## src/rtl/fetch_sequencer.sv

```systemverilog
// Instruction fetch sequencer: drives the instruction-memory read handshake, owns the PC,
// loads the instruction register and holds the word valid until decode acknowledges it.
module fetch_sequencer #(
  parameter int                    DATA_WIDTH = 32,
  parameter int                    ADDR_WIDTH = 32,
  parameter logic [ADDR_WIDTH-1:0] RESET_PC   = '0,
  parameter int                    PC_STEP    = 4,
  parameter int                    TIMEOUT    = 255
) (
  input  logic                  clk,
  input  logic                  reset_n,
  input  logic                  enable,
  input  logic                  stall,
  input  logic                  redirect_valid,
  input  logic [ADDR_WIDTH-1:0] redirect_pc,
  output logic                  mem_req,
  output logic [ADDR_WIDTH-1:0] mem_addr,
  input  logic                  mem_ready,
  input  logic [DATA_WIDTH-1:0] mem_rdata,
  output logic                  ir_load,
  output logic [DATA_WIDTH-1:0] ir_data,
  output logic                  instr_valid,
  input  logic                  instr_ack,
  output logic [ADDR_WIDTH-1:0] instr_pc,
  output logic                  fault
);

  localparam int STEP_BITS = (PC_STEP > 1) ? $clog2(PC_STEP) : 0;
  localparam int CNT_W     = (TIMEOUT > 1) ? $clog2(TIMEOUT + 1) : 1;
  localparam logic [ADDR_WIDTH-1:0] ALIGN_MASK  = ~ADDR_WIDTH'((1 << STEP_BITS) - 1);
  localparam logic [ADDR_WIDTH-1:0] PC_INC      = ADDR_WIDTH'(PC_STEP);
  localparam logic [CNT_W-1:0]      TIMEOUT_CNT = CNT_W'(TIMEOUT);

  typedef enum logic [2:0] {
    IDLE,
    FETCH,
    LOAD,
    HOLD,
    FAULT
  } state_t;

  state_t                state;
  state_t                state_next;
  logic [ADDR_WIDTH-1:0] pc;
  logic [ADDR_WIDTH-1:0] instr_pc_q;
  logic [DATA_WIDTH-1:0] ir_data_q;
  logic [CNT_W-1:0]      wait_cnt;
  logic [CNT_W-1:0]      wait_cnt_inc;
  logic [ADDR_WIDTH-1:0] redirect_target;
  logic                  go_fetch;
  logic                  timeout_hit;

  assign redirect_target = redirect_pc & ALIGN_MASK;
  assign go_fetch        = enable && !stall;
  assign wait_cnt_inc    = wait_cnt + CNT_W'(1);
  assign timeout_hit     = (TIMEOUT != 0) && (wait_cnt_inc == TIMEOUT_CNT);

  always_ff @(posedge clk or negedge reset_n) begin
    if (!reset_n) begin
      state <= IDLE;
    end else begin
      state <= state_next;
    end
  end

  // Redirect outranks both mem_ready in FETCH and instr_ack in HOLD.
  always_comb begin
    state_next = state;
    case (state)
      IDLE: begin
        if (go_fetch) state_next = FETCH;
      end
      FETCH: begin
        if (redirect_valid)   state_next = FETCH;
        else if (mem_ready)   state_next = LOAD;
        else if (timeout_hit) state_next = FAULT;
      end
      LOAD: begin
        state_next = redirect_valid ? FETCH : HOLD;
      end
      HOLD: begin
        if (redirect_valid || instr_ack) state_next = go_fetch ? FETCH : IDLE;
      end
      FAULT: begin
        state_next = FAULT;
      end
      default: begin
        state_next = IDLE;
      end
    endcase
  end

  always_comb begin
    mem_req     = (state == FETCH);
    ir_load     = (state == LOAD);
    instr_valid = (state == HOLD);
    fault       = (state == FAULT);
    mem_addr    = pc;
    ir_data     = ir_data_q;
    instr_pc    = instr_pc_q;
  end

  // The wait counter is held at zero outside FETCH, so every entry into FETCH starts from zero.
  always_ff @(posedge clk or negedge reset_n) begin
    if (!reset_n) begin
      pc         <= RESET_PC;
      instr_pc_q <= RESET_PC;
      ir_data_q  <= '0;
      wait_cnt   <= '0;
    end else begin
      if (state != FAULT && redirect_valid) begin
        pc <= redirect_target;
      end else if (state == LOAD) begin
        pc <= pc + PC_INC;
      end

      if (state == FETCH && mem_ready && !redirect_valid) begin
        ir_data_q  <= mem_rdata;
        instr_pc_q <= pc;
      end

      if (state != FETCH || redirect_valid) begin
        wait_cnt <= '0;
      end else if (!mem_ready) begin
        wait_cnt <= wait_cnt_inc;
      end
    end
  end

endmodule

```

## config.mk

```make
export PLATFORM = asap7
export DESIGN_NAME = fetch_sequencer
export DESIGN_NICKNAME = d
export VERILOG_FILES = /design/src/rtl/fetch_sequencer.sv
export SDC_FILE = /design/constraint.sdc
export NUM_CORES = 1
export LEC_CHECK = 0
export ABC_CLOCK_PERIOD_IN_PS = 290
export BUFFER_PORTS_ARGS = -buffer_cell BUFx2_ASAP7_75t_R
export CAP_MARGIN = 5
export CORE_AREA = 0.8 0.8 14.9 15.1
export CORNER = BC
export DETAILED_ROUTE_END_ITERATION = 8
export DIE_AREA = 0 0 15.7 15.9
export PLACE_DENSITY_LB_ADDON = 0.05
export SKIP_CTS_REPAIR_TIMING = 1
export SLEW_MARGIN = 20
export SYNTH_ARGS = -nofsm -noshare
export SYNTH_HDL_FRONTEND = slang
export SYNTH_SLANG_ARGS = --single-unit
```

## constraint.sdc

```tcl
# times in ps, capacitances in fF
create_clock -name clk -period 290 [get_ports clk]
set_input_delay 14.5 -clock clk [delete_from_list [all_inputs] [get_ports clk]]
set_output_delay 14.5 -clock clk [all_outputs]
set_load 5 [all_outputs]
```

==> results.md, run 1 <==
- Most frequent cell after synthesis: INVx1
- Crit Path Category: reg -> reg
- Slowest-stage cell, CP: DFFASRHQNx1
- DR WL M4: 179 um
- # clock sinks: 103
- DP Wirelength: 1.36 mm
- Clock Skews: 4.56 ps
- CP Max Fanout: 10
- Fin util: 54.1%
- Critical Path Max Stage Delay: 62 ps
- # fillers: 1134
- Worst r2r dst: mem_addr[12]
- Crit-path leading delay family: simple AND/OR/NAND/NOR gates
- Ant. Diodes: 0
- DRT M2 WL: 765 um
- Final Hold Viols: 0
- Final critical-path required period: 250 ps
- Peak supply drop: 0.00585 V
- Area share of the largest cell type after synthesis: 49.9%
- Die Y: 15.9 um
- Die W: 15.7 um
- Crit share post-route: 86.4%
- Share of layout cells above drive strength 1: 41.7%
- Startpoint Class: flip-flop
- Detail Route Antenna Nets: 0
- Non-Filler Instances: 1051
- Mean Syn Cell Area: 0.137 sq um
- DIE AREA: 250 sq um
- Register area share after synthesis: 49.9%
- Critical Path AT: 287 ps
- Switch Pwr: 0.00108 W
- Total power draw: 0.00259 W
- DRC: 0
- Final nets: 1013
- Clk pwr share: 12.8%
- Cts bufs inserted: 9
- CP dominant cell by count: OR5x1
- Initial drt markers: 204
- Cell Chain, Critical Path: OR5x1, OR4x1, OR5x1, NAND3x1, OA211x2
- Synth async-reset ratio: 100%
- Internal Pwr Total: 0.00151 W
- Synth area leader: DFFASRHQNx1
- Vias in the first global route: 5828
- Vias: 6778
- Accumulated negative setup slack: 0 ps
- Least-Margin Pin Slew: 120 ps
- Reg-to-reg startpoint: mem_addr[2]
- Rows: 52
- CP required: 327 ps
- GP Congestion: 0.591
- Run status: finished clean
- Routed len/inst: 1.89 um
- WL M3: 959 um
- R2R Setup Slk: 40 ps
- Endpoints failing setup: 0
- Post-synthesis cell count: 569
- Worst Hold Depth: 5
- Port-buffer cells: 164
- Comb power frac: 52.6%
- First-pass DRT Iterations: 4
- Synth warnings: 1
- Largest net degree at the start of global routing: 69
- RSZ-0062 raised after global routing: false
- Min-delay src: redirect_pc[17]
- Layout area overhead: 36.4%
- Main synth FF type: DFFASRHQNx1
- Core Region: 197 sq um
- Max Used Layer: M5
- Skew-Pair Late Insertion Delay: 51 ps
- Worst relative slew slack: 62.4%
- Max Slew Vio Count: 0
- GRT Residual Overflow: 0
- CTS root buf: BUFx4
- Clock tree buffer depth: 2
- Buf+Inv Stages, Crit Path: 0
- CTS clk-pin slew, worst paths: 22 ps
- Power density cells: 24200 mW/mm^2
- First-pass GRT wire length: 2.96 mm
- Boundary Pins: 171
- GRT Overall Usage: 9.38%
- Yosys cell types: 37
- Sw Share: 41.6%
- Final wirelength: 1.98 mm
- Placed instance count: 909
- CTS HTree Levels: 3
- Flop pwr share: 34.6%
- Hold/Removal Path Class: in -> reg
- Vias/cell: 6.45
- Final hold slack: 1.93 ps
- Maxcap violations: 0
- Main area contributors after synthesis: DFFASRHQNx1 50%, AO21x1 9.1%, INVx1 6.3%
- Yosys reg bits: 103
- CTS tree: built
- Achievable Freq: 3.99 GHz
- Leak Pwr: 49.0 nW
- Worst Hold Path EP: mem_addr[17]
- Starting density of the core: 39.7%
- Worst Reg-to-Reg Cells: 5
- Post-synth top cells: 112 x INVx1, 103 x DFFASRHQNx1, 81 x AO21x1, 51 x AND3x1
- Post-Syn Area: 78.2 sq um
- Setup crit end kind: flip-flop
==> cell type report <==
cell class                      instances  area, sq um  share of cell area (%)
Sequential cell                       103         39.0                    36.6
Multi-Input combinational cell        309         30.9                    29.0
Timing Repair Buffer                  300         22.2                    20.8
Inverter                              112         4.90                    4.59
Tie cell                              107         4.68                    4.39
Tap cell                              104         3.03                    2.84
Clock buffer                           15         1.82                    1.71
Clock inverter                          1        0.102                  0.0956
==> worst reg2reg max path, stage delays in order (launching register included) <==
cell,delay (ps)
DFFASRHQNx1,62
OR5x1,47
OR4x1,52
OR5x1,42
NAND3x1,14
OA211x2,21
==> worst max path at each step <==
stage	from	to	slack [ps]	cells after the start
after floorplan	mem_addr[8]	mem_addr[27]	60	7
after global placement	mem_addr[2]	mem_addr[12]	48	5
after detailed placement	mem_addr[2]	mem_addr[12]	46	5
after CTS	state[1]	fault	41	5
after global routing	state[1]	fault	32	5
final	mem_addr[2]	mem_addr[12]	40	5
==> registers in the layout, summed over array words and instances (netlist names) <==
register,cells
mem_addr,30
ir_data,32
state,3
instr_pc,30
wait_cnt,8
==> logic make-up (layout without fill, tap and decap cells) <==
group	count (synthesis)	count (layout)	synth area share (%)
other cells	2	107	0.112
compound gates	161	161	20.8
simple gates	138	138	16.5
buf+inv	155	428	10.5
xor+xnor	10	10	2.13
flops	103	103	49.9
==> power groups by stage <==
| stage | Clock (W) | Sequential [W] | Combinational [W] |
|---|---|---|---|
| 2_1_floorplan | 0 | 0.000879 | 0.00103 |
| 3_3_place_gp | 0 | 0.000909 | 0.00132 |
| 3_5_place_dp | 0 | 0.000911 | 0.00132 |
| 4_1_cts | 0.000335 | 0.000894 | 0.00133 |
| 5_1_grt | 0.000353 | 0.000905 | 0.00142 |
| 6_report | 0.000332 | 0.000894 | 0.00136 |
==> through the flow <==
stage          setup WS [ps]  cell area, sq um
6_report                39.6               107
5_1_grt                 31.7               107
4_1_cts                 41.2              97.5
3_5_place_dp            45.9              95.6
3_3_place_gp            47.9              95.6
2_1_floorplan           60.4              82.8
==> layer usage <==
| metal | global-route usage (%) | vias up |
|---|---|---|
| M1 | - | 2549 |
| M5 | 3.12 | 0 |
| M6 | 0 | 0 |
| M4 | 2.78 | 98 |
| M2 | 21.8 | 3712 |
| M7 | 0 | - |
| M3 | 18.3 | 419 |
==> cell usage in the layout (no fill, tap or decap), types with 2 or more instances in the layout <==
cell	instances
BUFx2	292
INVx1	112
DFFASRHQNx1	103
TIEHIx1	103
AO21x1	81
AND3x1	51
OA21x2	37
OR3x1	22
OR4x1	14
OR5x1	11
AO32x1	11
NAND2x1	9
OR2x2	9
OA211x2	9
BUFx4	9
OAI21x1	8
AND2x2	8
BUFx3	7
AO221x1	5
XNOR2x1	4
XNOR2x2	4
TIELOx1	4
NOR2x1	3
OAI22x1	3
BUFx8	3
BUFx6f	3
AND4x1	2
OR4x2	2
AO21x2	2
AND5x1	2
NAND3x1	2
XOR2x2	2
Power figures use the tool's default switching activity.
==> run 2: changes to the inputs <==
- ABC_AREA: unset -> 1
- CORE_AREA: 0.8 0.8 14.9 15.1 -> 0.8 0.8 15.6 15.8
- DIE_AREA: 0 0 15.7 15.9 -> 0 0 16.4 16.6
==> run 2 against run 1 <==
- total power increased by 18%
- critical path type unchanged
- clock-buffer cell count fell by 5
- area after synthesis is 10% higher
- global-route usage down 0.68 points
==> results.md, run 2 <==
- Fin area: 121 sq um (+13%)
- Worst Reg-to-Reg Cells: 8 (+3)
- Max Slew Vio Count: 0 (unchanged)
- CTS tree: built
- Achievable Freq: 3.83 GHz (-4.0%)
- Starting density of the core: 39.4% (-0.25 points)
- Dpl cell area: 105 sq um (+9.5%)
- GRT Residual Overflow: 0 (unchanged)
- Layout area overhead: 39.8%
- DIE AREA: 272 sq um (+9.1%)
- Boundary Pins: 171 (unchanged)
- Grt M4 use: 2.14% (-0.64 points)
- Critical Path AT: 298 ps (+10 ps)
- CTS clk-pin slew, worst paths: 25 ps (+3 ps)
- Cell Chain, Critical Path: INVx2, OR3x2, NAND2x2, NAND2x2, INVx4, AOI22x1, BUFx2, OAI21x1
- CTS HTree Levels: 3 (unchanged)
- Routing usage on M2: 19.7% (-2.1 points)
- M3 Use GR: 17.6% (-0.68 points)
- Core Region: 219 sq um (+11%)
- CTS root buf: BUFx4
- Max reg flops: 32 (unchanged)
- CP dominant cell by count: NAND2x2
- Setup crit end kind: flip-flop
- GRT Overall Usage: 8.70% (-0.68 points)
- Clock tree buffer depth: 2 (unchanged)
- Crit Path Category: reg -> reg
- Main area contributors after synthesis: DFFASRHQNx1 45%, NOR2x1 11%, AO21x1 8.3%
- Endpoints failing setup: 0 (unchanged)
- Startpoint Class: flip-flop
- Critical Path Max Stage Delay: 54 ps (-8 ps)
- Area share of the largest cell type after synthesis: 45.2% (-4.7 points)
- Rows: 55 (+5.8%)
- Yosys cell types: 37 (unchanged)
- Register area share after synthesis: 45.2% (-4.7 points)
- Share of layout cells above drive strength 1: 38.7% (-3.0 points)
- Final Hold Viols: 0 (unchanged)
- Routed len/inst: 1.69 um (-10%)
- First-pass DRT Iterations: 4 (unchanged)
- Peak supply drop: 0.00692 V (+18%)
- GP Congestion: 0.541 (-8.5%)
- Cts bufs inserted: 9 (unchanged)
- CP required: 327 ps (about the same)
- DP Wirelength: 1.48 mm (+8.3%)
- CP Max Fanout: 18 (+8)
- RSZ-0062 raised after global routing: false
- Vias in the first global route: 6091 (+4.5%)
- Detail Route Antenna Nets: 0 (unchanged)
- Yosys reg bits: 103 (unchanged)
- Die Y: 16.6 um (+4.4%)
- Synth async-reset ratio: 100% (unchanged)
- Clock Skews: 4.94 ps (+0.380 ps)
- Post-synth top cells: 120 x INVx1, 113 x NOR2x1, 103 x DFFASRHQNx1, 82 x AO21x1, 53 x NAND2x1
- Least-Margin Pin Slew: 129 ps (+8.80 ps)
- Maxcap violations: 0 (unchanged)
- Post-Syn Area: 86.3 sq um (+10%)
- Skew-Pair Late Insertion Delay: 52 ps (+2 ps)
- Slowest-stage cell, CP: DFFASRHQNx1
- Final critical-path required period: 261 ps (+10.4 ps)
- Post-synthesis cell count: 648 (+14%)
- Synth warnings: 1 (unchanged)
- Most frequent cell after synthesis: INVx1
- Ant. Diodes: 0 (unchanged)
- Commonest cells after routing, fill and taps aside: 350 x BUFx2, 120 x INVx1, 113 x NOR2x1, 103 x DFFASRHQNx1, 103 x TIEHIx1
- Synth area leader: DFFASRHQNx1
- Vias: 7099 (+4.7%)
- First-pass GRT wire length: 3.05 mm (+3.1%)
- Initial drt markers: 99 (-51%)
- # clock sinks: 103 (unchanged)
- Worst relative slew slack: 59.6% (-2.8 points)
- Largest net degree at the start of global routing: 39 (-43%)
- Vias/cell: 5.85 (-9.3%)
- Final wirelength: 2.05 mm (+3.5%)
- Crit share post-route: 89.9% (+3.6 points)
- GR peak layer: M2
- Mean Syn Cell Area: 0.133 sq um (-3.1%)
- Leak Pwr: 55.0 nW (+12%)
- Hold/Removal Path Class: in -> async
- # fillers: 1222 (+7.8%)
- Run status: finished clean
- Main synth FF type: DFFASRHQNx1
- Die W: 16.4 um (+4.5%)
- Accumulated negative setup slack: 0 ps (unchanged)
- DRC: 0 (unchanged)
- Most common cell after layout, fill and taps aside: BUFx2
- Final nets: 1169 (+15%)
- Port-buffer cells: 164 (unchanged)
- Power density cells: 25200 mW/mm^2 (+4.2%)
==> run 2: changes by cell type after synthesis, moves of 22 or more <==
cell     change
AND3x1      -36
BUFx2       -25
NAND2x1     +43
NOR2x1     +110
OA21x2      -27
OAI21x1     +27
OR3x1       -22
==> run 2: per-layer routing <==
metal / share of wire, % / up-vias / wire (um)
M7: 0 / - / 0
M6: 0 / 0 / 0
M5: 3.0 / 0 / 62
M4: 7.3 / 87 / 150
M3: 51 / 358 / 1040
M2: 39 / 3838 / 797
M1: - / 2816 / -
==> run 2: final timing paths <==
kind                       slack (ps)            to      startpoint
setup / recovery                   29  mem_addr[19]        state[1]
hold / removal                      3  instr_pc[18]         reset_n
setup reg to reg                   29  mem_addr[19]        state[1]
hold reg to reg                    48   mem_addr[2]     mem_addr[2]
max in group asynchronous         215   wait_cnt[3]         reset_n
min in group clk                    4   mem_addr[8]  redirect_valid
==> run 2: layout make-up <==
type                    count  area [sq um]  area share [%]
repair buffers            361          26.8            22.2
multi-input cells         391          38.9            32.2
inverters                 125          5.57            4.62
tie cells                 107          4.68            3.88
flip-flops and latches    103          39.0            32.4
clock buffers              10          1.15           0.954
well taps                 110          3.21            2.66
clock inverters             6          1.33            1.10
==> run 2: report_power, final <==
| part | internal [W] | switching, W | total (W) |
|---|---|---|---|
| Sequential | 0.000808 | 0.000211 | 0.00102 |
| Clock | 0.000119 | 0.000212 | 0.000332 |
| Combinational | 0.000720 | 0.000976 | 0.00170 |
==> run 2: stage by stage <==
stage	util [%]	power (W)	hold WS, ps	worst slack (ps)	cells
global placement	47.8	0.00255	29.4	54.3	1011
global route	55.1	0.00316	0.947	19.8	1213
finish	55.1	0.00305	3.20	29.2	1213
CTS	48.9	0.00289	-30.0	45.4	1027
detailed placement	47.8	0.00256	29.5	49.2	1011
floorplan	-	0.00221	-2.40	96.1	753
==> run 2: kinds of logic after synthesis <==
logic type / Yosys count / share of synthesized area [%]
buffers and inverters: 152 / 9.63
AO/OA/AOI/OAI: 164 / 19.8
flip-flops: 103 / 45.2
AND/OR/NAND/NOR: 224 / 24.6
other: 2 / 0.101
XOR/XNOR: 3 / 0.557
==> run 2: critical path, delay by kind of cell (launching register included) <==
family,cells,cell delay (ps)
buffers and inverters,3,64
flip-flops,1,54
AND/OR/NAND/NOR,3,100
AO/OA/AOI/OAI,2,15
==> run 3: changes to the inputs <==
- CORE_AREA: 0.8 0.8 15.6 15.8 -> 1 1 13.7 13.9
- DIE_AREA: 0 0 16.4 16.6 -> 0 0 14.7 14.9
==> run 3 against run 2 <==
- global-route usage is 1.7 points higher
- register-to-register slack better by 7 ps
- via count is 1.6% higher
- critical path type unchanged
- highest routed layer unchanged
==> results.md, run 3 (same netlist as run 2, synthesis figures left out) <==
- Run status: finished clean
- DRC: 0 (unchanged)
- Vias: 7210 (+1.6%)
- Endpoints failing setup: 0 (unchanged)
- GRT Overall Usage: 10.4% (+1.7 points)
- Final hold slack: 0.143 ps (-3.05 ps)
- Peak supply drop: 0.00607 V (-12%)
- Least-Margin Pin Slew: 93.9 ps (-35.3 ps)
- Core Region: 160 sq um (-27%)
- Fin area: 118 sq um (-1.9%)
- First-pass GRT wire length: 2.95 mm (-3.4%)
- Layout area overhead: 37.2%
- Boundary Pins: 171 (unchanged)
- Achievable Freq: 3.94 GHz (+2.8%)
- Share of layout cells above drive strength 1: 38.0% (-0.73 points)
- Vias/cell: 6.09 (+4.1%)
- CTS HTree Levels: 3 (unchanged)
- Commonest cells after routing, fill and taps aside: 340 x BUFx2, 120 x INVx1, 113 x NOR2x1, 103 x DFFASRHQNx1, 103 x TIEHIx1
- DP Wirelength: 1.44 mm (-2.4%)
- Power density cells: 25600 mW/mm^2 (+1.4%)
- Final Hold Viols: 0 (unchanged)
- R2R Setup Slk: 36 ps (+7 ps)
- Critical Path AT: 290 ps (-8 ps)
- Accumulated negative setup slack: 0 ps (unchanged)
- Worst Reg-to-Reg Cells: 8 (unchanged)
- Startpoint Class: flip-flop
- CTS root buf: BUFx4
- Most common cell after layout, fill and taps aside: BUFx2
- Final nets: 1156 (-1.1%)
- Ant. Diodes: 0 (unchanged)
- CTS tree: built
- Die W: 14.7 um (-10%)
- Final wirelength: 2.05 mm (-0.34%)
- Routed len/inst: 1.73 um (+2.1%)
- Port-buffer cells: 164 (unchanged)
- Setup crit end kind: flip-flop
- CTS clk-pin slew, worst paths: 23 ps (-2 ps)
- Final critical-path required period: 254 ps (-7.00 ps)
- Critical Path Max Stage Delay: 53 ps (about the same)
- Cell Chain, Critical Path: INVx2, OR3x2, NAND2x2, NAND2x2, INVx4, AOI22x1, BUFx2, OAI21x1
- Worst Hold Depth: 5
- Maxcap violations: 0 (unchanged)
- Starting density of the core: 53.8% (+14 points)
- DIE AREA: 219 sq um (-20%)
- Clock tree buffer depth: 2 (unchanged)
- Min-delay src: redirect_pc[26]
- Worst Hold Path EP: mem_addr[26]
- Largest net degree at the start of global routing: 47 (+21%)
- Reg-to-reg startpoint: state[1]
- DR WL M4: 202 um (+35%)
- Leak Pwr: 54.1 nW (-1.7%)
- # clock sinks: 103 (unchanged)
- Crit Path Category: reg -> reg
- Dpl cell area: 104 sq um (-0.64%)
- Total power draw: 0.00303 W (-0.52%)
- Vias in the first global route: 6088 (-0.049%)
- Max reg flops: 32 (unchanged)
- DRT M2 WL: 707 um (-11%)
- GRT Residual Overflow: 0 (unchanged)
- Rows: 47 (-15%)
- Worst relative slew slack: 70.7% (+11 points)
- WL M3: 1.06 mm (+1.3%)
- Die Y: 14.9 um (-10%)
- Slowest-stage cell, CP: DFFASRHQNx1
- Worst r2r dst: mem_addr[25]
- CP required: 326 ps (about the same)
- Max Slew Vio Count: 0 (unchanged)
- CP dominant cell by count: NAND2x2
- Cts bufs inserted: 9 (unchanged)
- Skew-Pair Late Insertion Delay: 50 ps (-2 ps)
- Clock Skews: 4.45 ps (-0.492 ps)
- GP Congestion: 0.573 (+6.0%)
- Detail Route Antenna Nets: 0 (unchanged)
- First-pass DRT Iterations: 4 (unchanged)
- Crit share post-route: 87.5% (-2.4 points)
- Fin util: 73.8% (+19 points)
- CP Max Fanout: 18 (unchanged)
- Hold/Removal Path Class: in -> reg
- Initial drt markers: 111 (+12%)
- RSZ-0062 raised after global routing: false
[run 3: how the worst max path moves through the flow]
stage          slack, ps         from      endpoint
2_1_floorplan         96  mem_addr[2]  mem_addr[31]
3_3_place_gp          59     state[1]   mem_addr[6]
3_5_place_dp          55     state[1]   mem_addr[6]
4_1_cts               51     state[1]   mem_addr[6]
5_1_grt               31     state[1]  mem_addr[29]
6_report              36     state[1]  mem_addr[25]
[run 3: per-layer routing]
metal  global-route usage (%)  share of wire [%]
M7                          0                  0
M6                          0                  0
M5                       3.74                3.9
M4                       2.83                9.9
M3                       21.3                 52
M2                       23.0                 35
[run 3: layout make-up]
class                           count  area [sq um]
Timing Repair Buffer              348          25.7
Multi-Input combinational cell    391          38.9
Inverter                          125          5.57
Clock inverter                      3         0.277
Clock buffer                       13          1.47
Sequential cell                   103          39.0
Tap cell                           94          2.74
Tie cell                          107          4.68
Fill cell                         878          41.9
[run 3: report_power, final]
group,internal [W],total [W],switching (W)
clock,0.000130,0.000312,0.000182
combinational,0.000711,0.00170,0.000986
sequential,0.000808,0.00102,0.000214
total,0.00165,0.00303,0.00138
[run 3: critical path, delay by kind of cell (launching register included)]
| kind | cells | cell delay (ps) |
|---|---|---|
| buffers and inverters | 3 | 67 |
| AND/OR/NAND/NOR | 3 | 96 |
| flip-flops | 1 | 53 |
| AO/OA/AOI/OAI | 2 | 15 |
[run 3: metrics by stage]
| step | worst slack (ps) | std cells |
|---|---|---|
| 6_report | 36.2 | 1184 |
| 4_1_cts | 51.4 | 1010 |
| 2_1_floorplan | 96.1 | 753 |
| 3_5_place_dp | 55.0 | 994 |
| 3_3_place_gp | 58.9 | 994 |
| 5_1_grt | 31.2 | 1184 |
